File: config.mk
export PLATFORM = asap7
export DESIGN_NAME = sample_elastic_pipeline
export DESIGN_NICKNAME = d
export VERILOG_FILES = /design/src/rtl/sample_pipe_pkg.sv /design/src/rtl/sample_skid_stage.sv /design/src/rtl/sample_elastic_pipeline.sv
export SDC_FILE = /design/constraint.sdc
export NUM_CORES = 1
export LEC_CHECK = 0
export ABC_CLOCK_PERIOD_IN_PS = 665
export BUFFER_PORTS_ARGS = -buffer_cell BUFx2_ASAP7_75t_R
export CAP_MARGIN = 20
export CORE_MARGIN = 1
export CORE_UTILIZATION = 60
export CORNER = WC
export CTS_CLUSTER_SIZE = 10
export DETAILED_ROUTE_END_ITERATION = 10
export PLACE_DENSITY = 0.8
export SLEW_MARGIN = 20
export SYNTH_ARGS = -nofsm -noshare
export SYNTH_HDL_FRONTEND = slang
export SYNTH_HIERARCHICAL = 1
export SYNTH_MINIMUM_KEEP_SIZE = 0
export SYNTH_SLANG_ARGS = --single-unit
export TNS_END_PERCENT = 5
File: constraint.sdc
# times in ps, capacitances in fF
create_clock -name clk -period 665 [get_ports clk]
set_input_delay 0 -clock clk [delete_from_list [all_inputs] [get_ports clk]]
set_output_delay 0 -clock clk [all_outputs]
set_load 1 [all_outputs]
File: src/rtl/sample_pipe_pkg.sv
// Shared types and constants for the elastic sample pipeline.
package sample_pipe_pkg;
    typedef enum logic [1:0] {EMPTY = 2'd0, ONE = 2'd1, TWO = 2'd2} stage_state_e;

    localparam int STAT_W = 32;

    function automatic int samp_w(input int data_size, input int data_per_sample);
        return data_size * data_per_sample;
    endfunction
endpackage

File: src/rtl/sample_skid_stage.sv
// One 2-entry skid-buffer stage; ready depends only on the registered state.
module sample_skid_stage
    import sample_pipe_pkg::*;
#(
    parameter int SAMP_W = 16
) (
    input  logic              clk,
    input  logic              rst,
    input  logic              clr,
    input  logic              en,
    input  logic [SAMP_W-1:0] up_sample,
    input  logic              up_valid,
    output logic              up_ready,
    output logic [SAMP_W-1:0] dn_sample,
    output logic              dn_valid,
    input  logic              dn_ready,
    output logic [1:0]        count
);
    stage_state_e      state, state_nxt;
    logic [SAMP_W-1:0] head, skid;
    logic              acc, emit;

    always_ff @(posedge clk) begin
        if (rst || clr) state <= EMPTY;
        else            state <= state_nxt;
    end

    always_comb begin
        state_nxt = state;
        case (state)
            EMPTY: if (acc) state_nxt = ONE;
            ONE: begin
                if (acc && !emit)      state_nxt = TWO;
                else if (!acc && emit) state_nxt = EMPTY;
            end
            TWO:     if (emit) state_nxt = ONE;
            default: state_nxt = EMPTY;
        endcase
    end

    // The state encoding doubles as the entry count.
    always_comb begin
        up_ready  = en && (state != TWO);
        dn_valid  = en && (state != EMPTY);
        dn_sample = head;
        count     = state;
    end

    assign acc  = up_valid && up_ready;
    assign emit = dn_valid && dn_ready;

    always_ff @(posedge clk) begin
        if (rst) begin
            head <= '0;
            skid <= '0;
        end else if (!clr) begin
            case (state)
                EMPTY: if (acc) head <= up_sample;
                ONE: begin
                    if (emit) begin
                        if (acc) head <= up_sample;
                    end else if (acc) begin
                        skid <= up_sample;
                    end
                end
                TWO:     if (emit) head <= skid;
                default: ;
            endcase
        end
    end
endmodule

File: src/rtl/sample_elastic_pipeline.sv
// DEPTH-stage elastic sample pipeline with enable, flush and occupancy.
// Optional counters xfer_count/stall_count when SAMPLE_PIPE_STATS_EN is defined.
module sample_elastic_pipeline
    import sample_pipe_pkg::*;
#(
    parameter int DATA_SIZE       = 4,
    parameter int DATA_PER_SAMPLE = 4,
    parameter int DEPTH           = 5,
    parameter int SAMP_W          = samp_w(DATA_SIZE, DATA_PER_SAMPLE),
    parameter int CNT_W           = $clog2(2 * DEPTH + 1)
) (
    input  logic              clk,
    input  logic              rst,
    input  logic [SAMP_W-1:0] in_sample,
    input  logic              in_valid,
    output logic              in_ready,
    output logic [SAMP_W-1:0] out_sample,
    output logic              out_valid,
    input  logic              out_ready,
    input  logic              enable,
    input  logic              flush,
    output logic [CNT_W-1:0]  occupancy
`ifdef SAMPLE_PIPE_STATS_EN
   ,output logic [STAT_W-1:0] xfer_count,
    output logic [STAT_W-1:0] stall_count
`endif
);
    logic                    run;
    logic [DEPTH:0][SAMP_W-1:0] smp;
    logic [DEPTH:0]          vld, rdy;
    logic [DEPTH-1:0][1:0]   cnt;

    assign run    = enable && !flush;
    assign smp[0] = in_sample;
    assign vld[0] = in_valid;
    assign rdy[DEPTH] = out_ready;

    for (genvar i = 0; i < DEPTH; i++) begin : g_stage
        sample_skid_stage #(.SAMP_W(SAMP_W)) u_stage (
            .clk       (clk),
            .rst       (rst),
            .clr       (flush),
            .en        (run),
            .up_sample (smp[i]),
            .up_valid  (vld[i]),
            .up_ready  (rdy[i]),
            .dn_sample (smp[i+1]),
            .dn_valid  (vld[i+1]),
            .dn_ready  (rdy[i+1]),
            .count     (cnt[i])
        );
    end

    assign in_ready   = rdy[0] && !rst;
    assign out_valid  = vld[DEPTH] && !rst;
    assign out_sample = smp[DEPTH];

    // Stage counts are registers, so this sum moves on the transfer edge.
    always_comb begin
        occupancy = '0;
        for (int i = 0; i < DEPTH; i++) occupancy = occupancy + CNT_W'(cnt[i]);
    end

`ifdef SAMPLE_PIPE_STATS_EN
    always_ff @(posedge clk) begin
        if (rst) begin
            xfer_count  <= '0;
            stall_count <= '0;
        end else if (enable) begin
            if (out_valid && out_ready && (xfer_count != '1))
                xfer_count <= xfer_count + STAT_W'(1);
            if (out_valid && !out_ready && (stall_count != '1))
                stall_count <= stall_count + STAT_W'(1);
        end
    end
`endif
endmodule

==> metrics.cfg, run 1 <==
[worst_setup_path]
r2r_end=g_stage[0].u_stage/skid[14]
regToRegStartpoint=g_stage[1].u_stage/count[0]
worstPathRequired_ps=665
start_kind=register
worstPathArrival_ps=676
crit_fanout=2
worstSetupPathType=register to output port
worstRegToRegCells=8
endpoint_kind=output port
rrSetupSlack_ps=99

[timing]
fin_crit_ps=676
setup_ws_ps=-10.6
holdWs_ps=6.27
final.period_utilization_pct=102
finClkSkew_ps=9.60
finalSetupViolCount=1
rsz0062_at_grt=true
fmaxAchievable_mhz=1480
worst_slew_pin_slew_ps=210
final_hold_viol_count=0
maxSlewHeadroom_pct=34.4
slew_violations=0

[placed_design]
place_ws_ps=93.6
gp_congestion=0.560
place.detailed.hpwl_mm=1.54
dp.cells=1211
numPortBuffers=43

[synthesis]
yosys.area.top_type=DFFHQNx1
synth_top_area_share_pct=33.3
ys_seq_elements=170
ys_top_cells_by_area=DFFHQNx1 (33%), OA211x2 (19%), BUFx6f (9.8%), AO21x1 (6.5%), INVx1 (5.5%)
synth.distinct_cells=27
postSynthCellCount=1201
synth_area_per_cell_sq_um=0.124
synth-seq-area-share_pct=33.3
yosysWarningCount=37
syn-cell-area_sq_um=149
synth_fp_nets=1229

[cts]
clock-sinks=170
h-tree-depth=4
path_clk_slew_ps=29
cts_tree=built
clockBufferDepth=2
numCtsBuffers=17
root_buffer=BUFx4
insertion_delay_ps=127

[detailed_routing]
avgRoutedWirePerCell_microns=1.85
drt_iter0_drc=339
wl_m4_microns=153
antenna_left=0
finalWirelength_mm=2.45
wl_m3_mm=1.34
drt-pass1-iter-count=4
top_layer_used=M5
vias=9707
drc=0
drt-m2-wl_microns=909
vias_per_cell=7.34

[run_status]
status=complete, but fails checks
violations=setup timing

[floorplanning]
die-area_sq_um=315
die_h_microns=17.8
ios=44
design.core.area_sq_um=246
die_w_microns=17.8
start_util_pct=60.6
num_rows=58

[final_layout]
n_antenna_cell=0
area_growth_pct=-0.509
layout-drive-gt1-share_pct=44.7
layout.cells.most_common_list=OA211x2 (245), INVx1 (185), DFFHQNx1 (170), BUFx2 (139), AO21x1 (110)
nets=1222
final_common_cell=OA211x2
postLayoutCoreUtil_pct=60.3
finalNonFillerCells=1323

[hold_path]
min_to=g_stage[0].u_stage/skid[2]
hold_start=in_sample[2]
hp-class=primary input to register
holdPathStages=5

[pwr]
total_power_w=0.000506
powerDensity_mw_per_mm2=3410
vdd.ir_drop.worst_mv=2.33
leakage_nw=2250

[global_routing]
grt_pass1_wl_mm=4.03
grt_max_degree=52
grt-ovfl-total=0
track_usage_pct=9.18
grt_pass1_vias=8857

[flow_run]
drv_cap=0

==> sequential cells by signal, summed over array words and instances (netlist names) <==
name	flops
g_stage.u_stage/skid	80
g_stage.u_stage/count	10
g_stage.u_stage/dn_sample	80
==> Yosys cell counts <==
master,n
BUFx6f,100
OR3x2,5
AO22x2,1
INVx4,5
AO21x1,110
DFFHQNx1,170
BUFx2,45
XNOR2x2,5
OR5x1,5
XOR2x1,1
FAx1,6
OAI21x1,10
OR4x2,5
OA21x2,15
AND2x2,18
NAND2x1,85
NOR3x1,5
AO21x2,50
INVx2,5
XNOR2x1,1
OR4x1,5
BUFx12f,10
NAND2x2,5
NOR2x1,85
OA211x2,245
INVx1,189
BUFx3,15
==> final cells by class <==
type                    instances  area, sq um
multi-input cells             662         68.7
repair buffers                144         10.7
well taps                     116         3.38
fillers                      1116         97.8
clock inverters                10         1.68
flip-flops and latches        170         49.6
clock buffers                  22         5.19
inverters                     199         9.05
==> logic make-up (layout without fill, tap and decap cells) <==
group                      count (synthesis)  count (layout)  share of synthesized area (%)
buffers and inverters                    369             375                           20.7
DFF                                      170             170                           33.3
and+or+nand+nor                          218             218                           13.5
adders and majority gates                  6               6                          0.822
xor gates and xnor gates                   7               7                          0.773
AOI/OAI and AO/OA                        431             431                           31.0
==> per-layer routing <==
| layer | global-route usage, % | vias to the layer above |
|---|---|---|
| M1 | - | 3939 |
| M2 | 20.6 | 5214 |
| M3 | 20.0 | 478 |
| M4 | 1.99 | 76 |
| M5 | 1.80 | 0 |
| M6 | 0 | 0 |
| M7 | 0 | - |
==> critical path: stages, from the launching register on <==
cell      delay, ps
DFFHQNx1         98
INVx4            19
FAx1             89
INVx1            36
FAx1             61
INVx1            22
AO22x2           47
FAx1             35
INVx1            31
FAx1             64
INVx1            20
BUFx3            28
==> how the worst max path moves through the flow <==
| stage | slack (ps) | startpoint | to |
|---|---|---|---|
| 3_3_place_gp | 101 | g_stage[1].u_stage/count[0] | occupancy[2] |
| 6_report | -11 | g_stage[1].u_stage/count[0] | occupancy[2] |
| 5_1_grt | -44 | g_stage[1].u_stage/count[0] | occupancy[2] |
| 4_1_cts | -8 | g_stage[0].u_stage/count[0] | occupancy[2] |
| 3_5_place_dp | 94 | g_stage[1].u_stage/count[0] | occupancy[2] |
| 2_1_floorplan | 77 | g_stage[1].u_stage/count[1] | occupancy[2] |
==> power breakdown <==
| group | total (W) | leakage, nW | switching [W] | internal, W |
|---|---|---|---|---|
| combinational | 0.0000274 | 1700 | 0.0000146 | 0.0000111 |
| clock | 0.000238 | 128 | 0.0000987 | 0.000139 |
| sequential | 0.000240 | 426 | 0.000000534 | 0.000239 |
==> stage by stage <==
| step | TNS (ps) | cell area, sq um |
|---|---|---|
| floorplan | 0 | 149 |
| global placement | 0 | 135 |
| detailed placement | 0 | 136 |
| CTS | -7.80 | 148 |
| global route | -63.5 | 148 |
| finish | -10.6 | 148 |
==> what timing repair did <==
action                                  4_1_cts  5_1_grt
setup buffers                                 7        2
endpoints found under the hold margin        42        5
pin swaps                                     3        4
endpoints found under the setup margin        2        2
hold buffers                                 66        5
gates resized for setup                       1        1
(Power assumes the default switching activity.)
==> run 2, diff against run 1 <==
- BUFFER_PORTS_ARGS: -buffer_cell BUFx2_ASAP7_75t_R -> -buffer_cell BUFx3_ASAP7_75t_R
- REMOVE_ABC_BUFFERS: default -> 1
==> metrics.cfg, run 2 (same netlist as run 1, synthesis figures left out) <==
[timing]
finClkSkew_ps=8.97  ; -0.623 ps
slew_violations=0  ; unchanged
finalSetupViolCount=1  ; unchanged
fin_crit_ps=671  ; -4.65 ps
final_hold_viol_count=0  ; unchanged
maxSlewHeadroom_pct=30.8  ; -3.7 points
final.period_utilization_pct=101  ; -0.70 points
setup_ws_ps=-6.00  ; +4.65 ps
rsz0062_at_grt=true
fmaxAchievable_mhz=1490  ; +0.69%
setup_tns_ps=-6.00  ; +4.65 ps
worst_slew_pin_slew_ps=222  ; +11.8 ps

[final_layout]
nets=1236  ; +1.1%
regArea_sq_um=49.6  ; unchanged
n_antenna_cell=0  ; unchanged
area_growth_pct=0.626
finalNonFillerCells=1337  ; +1.1%
final_common_cell=OA211x2
n_fill_cell=1162  ; +4.1%
postLayoutCoreUtil_pct=60.9  ; +0.69 points
layout.cells.most_common_list=OA211x2 (245), INVx1 (188), DFFHQNx1 (170), BUFx2 (110), AO21x1 (110)
layout-drive-gt1-share_pct=45.0  ; +0.39 points
multi_input_area_sq_um=68.7  ; unchanged

[global_routing]
grt_pass1_wl_mm=4.01  ; -0.55%
use_m2_pct=19.3  ; -1.4 points
busiest_layer=M3
globalRoutem3Util_pct=20.4  ; +0.43 points
grt-ovfl-total=0  ; unchanged
track_usage_pct=9.06  ; -0.12 points
grt_pass1_vias=9186  ; +3.7%
m4_usage_pct=1.90  ; -0.086 points
grt_max_degree=34  ; -35%

[floorplanning]
die_w_microns=17.8  ; unchanged
die_h_microns=17.8  ; unchanged
die-area_sq_um=315  ; unchanged
start_util_pct=60.6  ; unchanged
ios=44  ; unchanged
num_rows=58  ; unchanged
design.core.area_sq_um=246  ; unchanged

[worst_setup_path]
path_delay_family=adder cells
worstPathRequired_ps=665  ; about the same
cp_slowest_stage_delay_ps=98  ; about the same
worstSetupPathType=register to output port
endpoint_kind=output port
crit_slowest_cell=DFFHQNx1
cp_cell_sequence=INVx4, FAx1, INVx1, FAx1, INVx1, AO22x2, FAx1, INVx1, FAx1, INVx1, BUFx3
worstPathArrival_ps=671  ; -5 ps
start_kind=register
crit_fanout=2  ; unchanged
worstPathBufferInverterCount=6  ; unchanged

[pwr]
powerDensity_mw_per_mm2=3510  ; +3.1%
total_power_w=0.000527  ; +4.3%
vdd.ir_drop.worst_mv=1.75  ; -25%
leakage_nw=2310  ; +2.8%

[detailed_routing]
vias_per_cell=7.29  ; -0.63%
vias=9748  ; +0.42%
drc=0  ; unchanged
finalWirelength_mm=2.39  ; -2.6%
drt_iter0_drc=380  ; +12%
drt-pass1-iter-count=4  ; unchanged
antenna_left=0  ; unchanged
avgRoutedWirePerCell_microns=1.79  ; -3.6%

[flow_run]
drv_cap=0  ; unchanged

[placed_design]
place_ws_ps=93.5  ; -0.105 ps
place.detailed.hpwl_mm=1.52  ; -1.4%
numPortBuffers=43  ; unchanged
dp.cells=1211  ; unchanged
gp_congestion=0.554  ; -1.1%

[run_status]
status=complete, but fails checks
violations=setup timing

[cts]
h-tree-depth=4  ; unchanged
clockBufferDepth=2  ; unchanged
cts_tree=built
clock-sinks=170  ; unchanged
insertion_delay_ps=127  ; about the same
root_buffer=BUFx4
numCtsBuffers=17  ; unchanged
path_clk_slew_ps=25  ; -4 ps

[hold_path]
hp-class=primary input to register

-- run 2: cell types whose count changed in the layout (fill, tap and decap cells not counted), moves of 2 or more --
| cell | previous run | this run |
|---|---|---|
| BUFx3 | 3 | 43 |
| BUFx2 | 139 | 110 |
| BUFx4f | 0 | 6 |
| INVx1 | 185 | 188 |
| INVx2 | 9 | 6 |
| BUFx24 | 4 | 6 |
| CKINVDCx5p33 | 2 | 0 |
-- run 2: power breakdown --
group	switching (W)	total [W]	internal [W]	leakage (nW)
Sequential	0.000000571	0.000240	0.000239	426
Combinational	0.0000147	0.0000288	0.0000124	1740
Clock	0.0000943	0.000258	0.000163	144
Total	0.000110	0.000527	0.000415	2310
-- run 2: timing repair --
action                                  4_1_cts  5_1_grt
hold endpoints to repair                     42        0
pin swaps                                     3        1
resized for setup                             0        0
endpoints found under the setup margin        2        2
setup buffers                                 9        1
hold buffers                                 78        0
-- run 2: through the flow --
stage / hold slack, ps / area [sq um]
6_report: 15.6 / 150
5_1_grt: 9.90 / 150
4_1_cts: 11.4 / 149
3_5_place_dp: 56.0 / 136
3_3_place_gp: 55.4 / 136
2_1_floorplan: 17.4 / 127
-- run 2: final cells by class --
type	count	area share, %
multi-input combinational	662	45.8
sequential	170	33.1
timing repair buffer	158	8.29
inverter	199	6.01
clock buffer	26	4.20
tap	116	2.26
clock inverter	6	0.399
-- run 2: path summary, 6_finish.rpt --
kind	cells past startpoint	from	slack [ps]	endpoint
worst min-delay path	5	in_valid	16	g_stage[0].u_stage/count[0]
worst min register to register	2	g_stage[3].u_stage/dn_sample[7]	118	g_stage[4].u_stage/skid[7]
worst max-delay path	11	g_stage[1].u_stage/count[0]	-6	occupancy[2]
worst max register to register	9	g_stage[2].u_stage/count[0]	80	g_stage[1].u_stage/dn_sample[10]
-- run 2: worst min-delay path: stages --
cell and delay, ps:
BUFx2 19, BUFx3 23, XNOR2x2 30, OA211x2 35, OA21x2 30
-- run 2: per-layer routing --
layer / vias up / part of all wire (%) / wire length, microns
M5: 0 / 1.8 / 43
M2: 5324 / 38 / 902
M4: 51 / 5.7 / 135
M3: 408 / 55 / 1310
M7: - / 0 / 0
M6: 0 / 0 / 0
M1: 3965 / - / -
==> run 3, diff against run 2 <==
- CORE_UTILIZATION: 60 -> 40
- PLACE_DENSITY: 0.8 -> 0.68
==> metrics.cfg, run 3 (same netlist as run 1, synthesis figures left out) <==
[run_status]
status=complete, but fails checks
violations=setup timing

[timing]
holdWs_ps=8.13  ; -7.50 ps
fin_crit_ps=673  ; +1.81 ps
final.period_utilization_pct=101  ; +0.27 points
finClkSkew_ps=9.01  ; +0.0387 ps
rsz0062_at_grt=true
fmaxAchievable_mhz=1490  ; -0.27%
setup_tns_ps=-7.81  ; -1.81 ps
maxSlewHeadroom_pct=32.3  ; +1.5 points
finalSetupViolCount=1  ; unchanged
worst_slew_pin_slew_ps=217  ; -4.86 ps
setup_ws_ps=-7.81  ; -1.81 ps
final_hold_viol_count=0  ; unchanged
slew_violations=0  ; unchanged

[floorplanning]
design.core.area_sq_um=369  ; +50%
ios=44  ; unchanged
die-area_sq_um=454  ; +44%
start_util_pct=40.4  ; -20 points
die_w_microns=21.3  ; +20%
num_rows=71  ; +22%
die_h_microns=21.3  ; +20%

[global_routing]
track_usage_pct=6.17  ; -2.9 points
grt_pass1_wl_mm=3.93  ; -2.0%
grt_max_degree=44  ; +29%
grt_pass1_vias=8835  ; -3.8%
grt-ovfl-total=0  ; unchanged

[detailed_routing]
drc=0  ; unchanged
drt_iter0_drc=225  ; -41%
top_layer_used=M5
antenna_left=0  ; unchanged
finalWirelength_mm=2.29  ; -4.2%
vias_per_cell=6.90  ; -5.3%
drt-pass1-iter-count=4  ; unchanged
wl_m3_mm=1.16  ; -11%
wl_m4_microns=130  ; -3.7%
drt-m2-wl_microns=968  ; +7.3%
avgRoutedWirePerCell_microns=1.69  ; -5.6%
vias=9368  ; -3.9%

[worst_setup_path]
crit_fanout=2  ; unchanged
start_kind=register
worstPathRequired_ps=665  ; about the same
regToRegStartpoint=g_stage[1].u_stage/count[0]
worstPathArrival_ps=673  ; +2 ps
worstSetupStartpoint=g_stage[1].u_stage/count[0]
worstSetupPathType=register to output port
endpoint_kind=output port

[final_layout]
layout.cells.most_common_list=OA211x2 (245), INVx1 (185), DFFHQNx1 (170), AO21x1 (110), BUFx2 (109)
n_antenna_cell=0  ; unchanged
area_growth_pct=-0.430
layout-drive-gt1-share_pct=45.0  ; about the same
final_common_cell=OA211x2
nets=1231  ; -0.40%
n_fill_cell=1765  ; +52%

[pwr]
powerDensity_mw_per_mm2=3140  ; -11%
comb_power_share_pct=6.0  ; +0.5 points
pwr-share-seq_pct=51.7  ; +6.1 points
p_sw_share_pct=21.5  ; +0.70 points
p_int_w=0.000363  ; -13%
p_sw_w=0.000100  ; -8.7%
p_clk_share_pct=42.3  ; -6.6 points
vdd.ir_drop.worst_mv=1.40  ; -20%
leakage_nw=2260  ; -2.2%

[cts]
numCtsBuffers=17  ; unchanged
h-tree-depth=4  ; unchanged
clock-sinks=170  ; unchanged
cts_tree=built
insertion_delay_ps=127  ; about the same
path_clk_slew_ps=26  ; about the same
clockBufferDepth=2  ; unchanged
root_buffer=BUFx4

[hold_path]
hold_start=rst
hp-class=primary input to register

[flow_run]
drv_cap=0  ; unchanged

[placed_design]
gp_congestion=0.517  ; -6.6%
numPortBuffers=43  ; unchanged
place.detailed.hpwl_mm=1.50  ; -1.5%

run 3: cell types whose count changed in the layout (fill, tap and decap cells not counted), sizes merged:
| cell | before | now |
|---|---|---|
| BUF | 184 | 179 |
| INV | 205 | 204 |
run 3: path summary, 6_finish.rpt:
path	endpoint	slack, ps	cells after the start
max reg2reg	g_stage[0].u_stage/skid[13]	74	9
min	g_stage[4].u_stage/count[0]	8	4
max	occupancy[2]	-8	12
min reg2reg	g_stage[1].u_stage/skid[13]	117	2
run 3: metrics by stage:
step           power (W)  worst slack, ps  instance area, sq um  std cells  utilization (%)
2_1_floorplan   0.000263             42.3                   127       1031                -
3_3_place_gp    0.000272              104                   137       1237             37.1
3_5_place_dp    0.000272             92.8                   137       1241             37.2
4_1_cts         0.000468            -15.2                   148       1357             40.3
5_1_grt         0.000477            -46.0                   148       1357             40.3
6_report        0.000465            -7.81                   148       1357             40.3
run 3: cell type report:
type / count / area [sq um] / area share [%]
flip-flops and latches: 170 / 49.6 / 33.4
clock buffers: 26 / 4.59 / 3.09
clock inverters: 5 / 0.365 / 0.246
repair buffers: 153 / 12.0 / 8.09
well taps: 142 / 4.14 / 2.79
multi-input cells: 662 / 68.7 / 46.3
inverters: 199 / 9.05 / 6.10
run 3: layer usage:
metal | GRT usage (%) | vias to the layer above
M7 | 0 | -
M6 | 0 | 0
M5 | 1.41 | 0
M4 | 1.64 | 34
M3 | 12.9 | 302
M2 | 14.0 | 5077
M1 | - | 3955
run 3: power groups by stage:
stage,clock network [W],logic (W),registers (W)
detailed placement,0,0.0000233,0.000249
global placement,0,0.0000227,0.000249
floorplan,0,0.0000141,0.000249
global route,0.000207,0.0000294,0.000240
CTS,0.000200,0.0000278,0.000241
finish,0.000197,0.0000279,0.000241
run 3: what timing repair did:
item,CTS,global route
setup buffers,10,0
endpoints found under the setup margin,2,2
endpoints found under the hold margin,42,0
pin swaps,3,1
resized for setup,1,0
hold buffers,75,0
run 3: critical path, stage by stage, from the launching register on:
cell      delay, ps
DFFHQNx1         96
INVx4            19
FAx1             83
BUFx3            37
INVx2            13
FAx1             55
INVx1            21
AO22x2           44
FAx1             30
INVx1            32
FAx1             67
INVx1            20
BUFx3            28
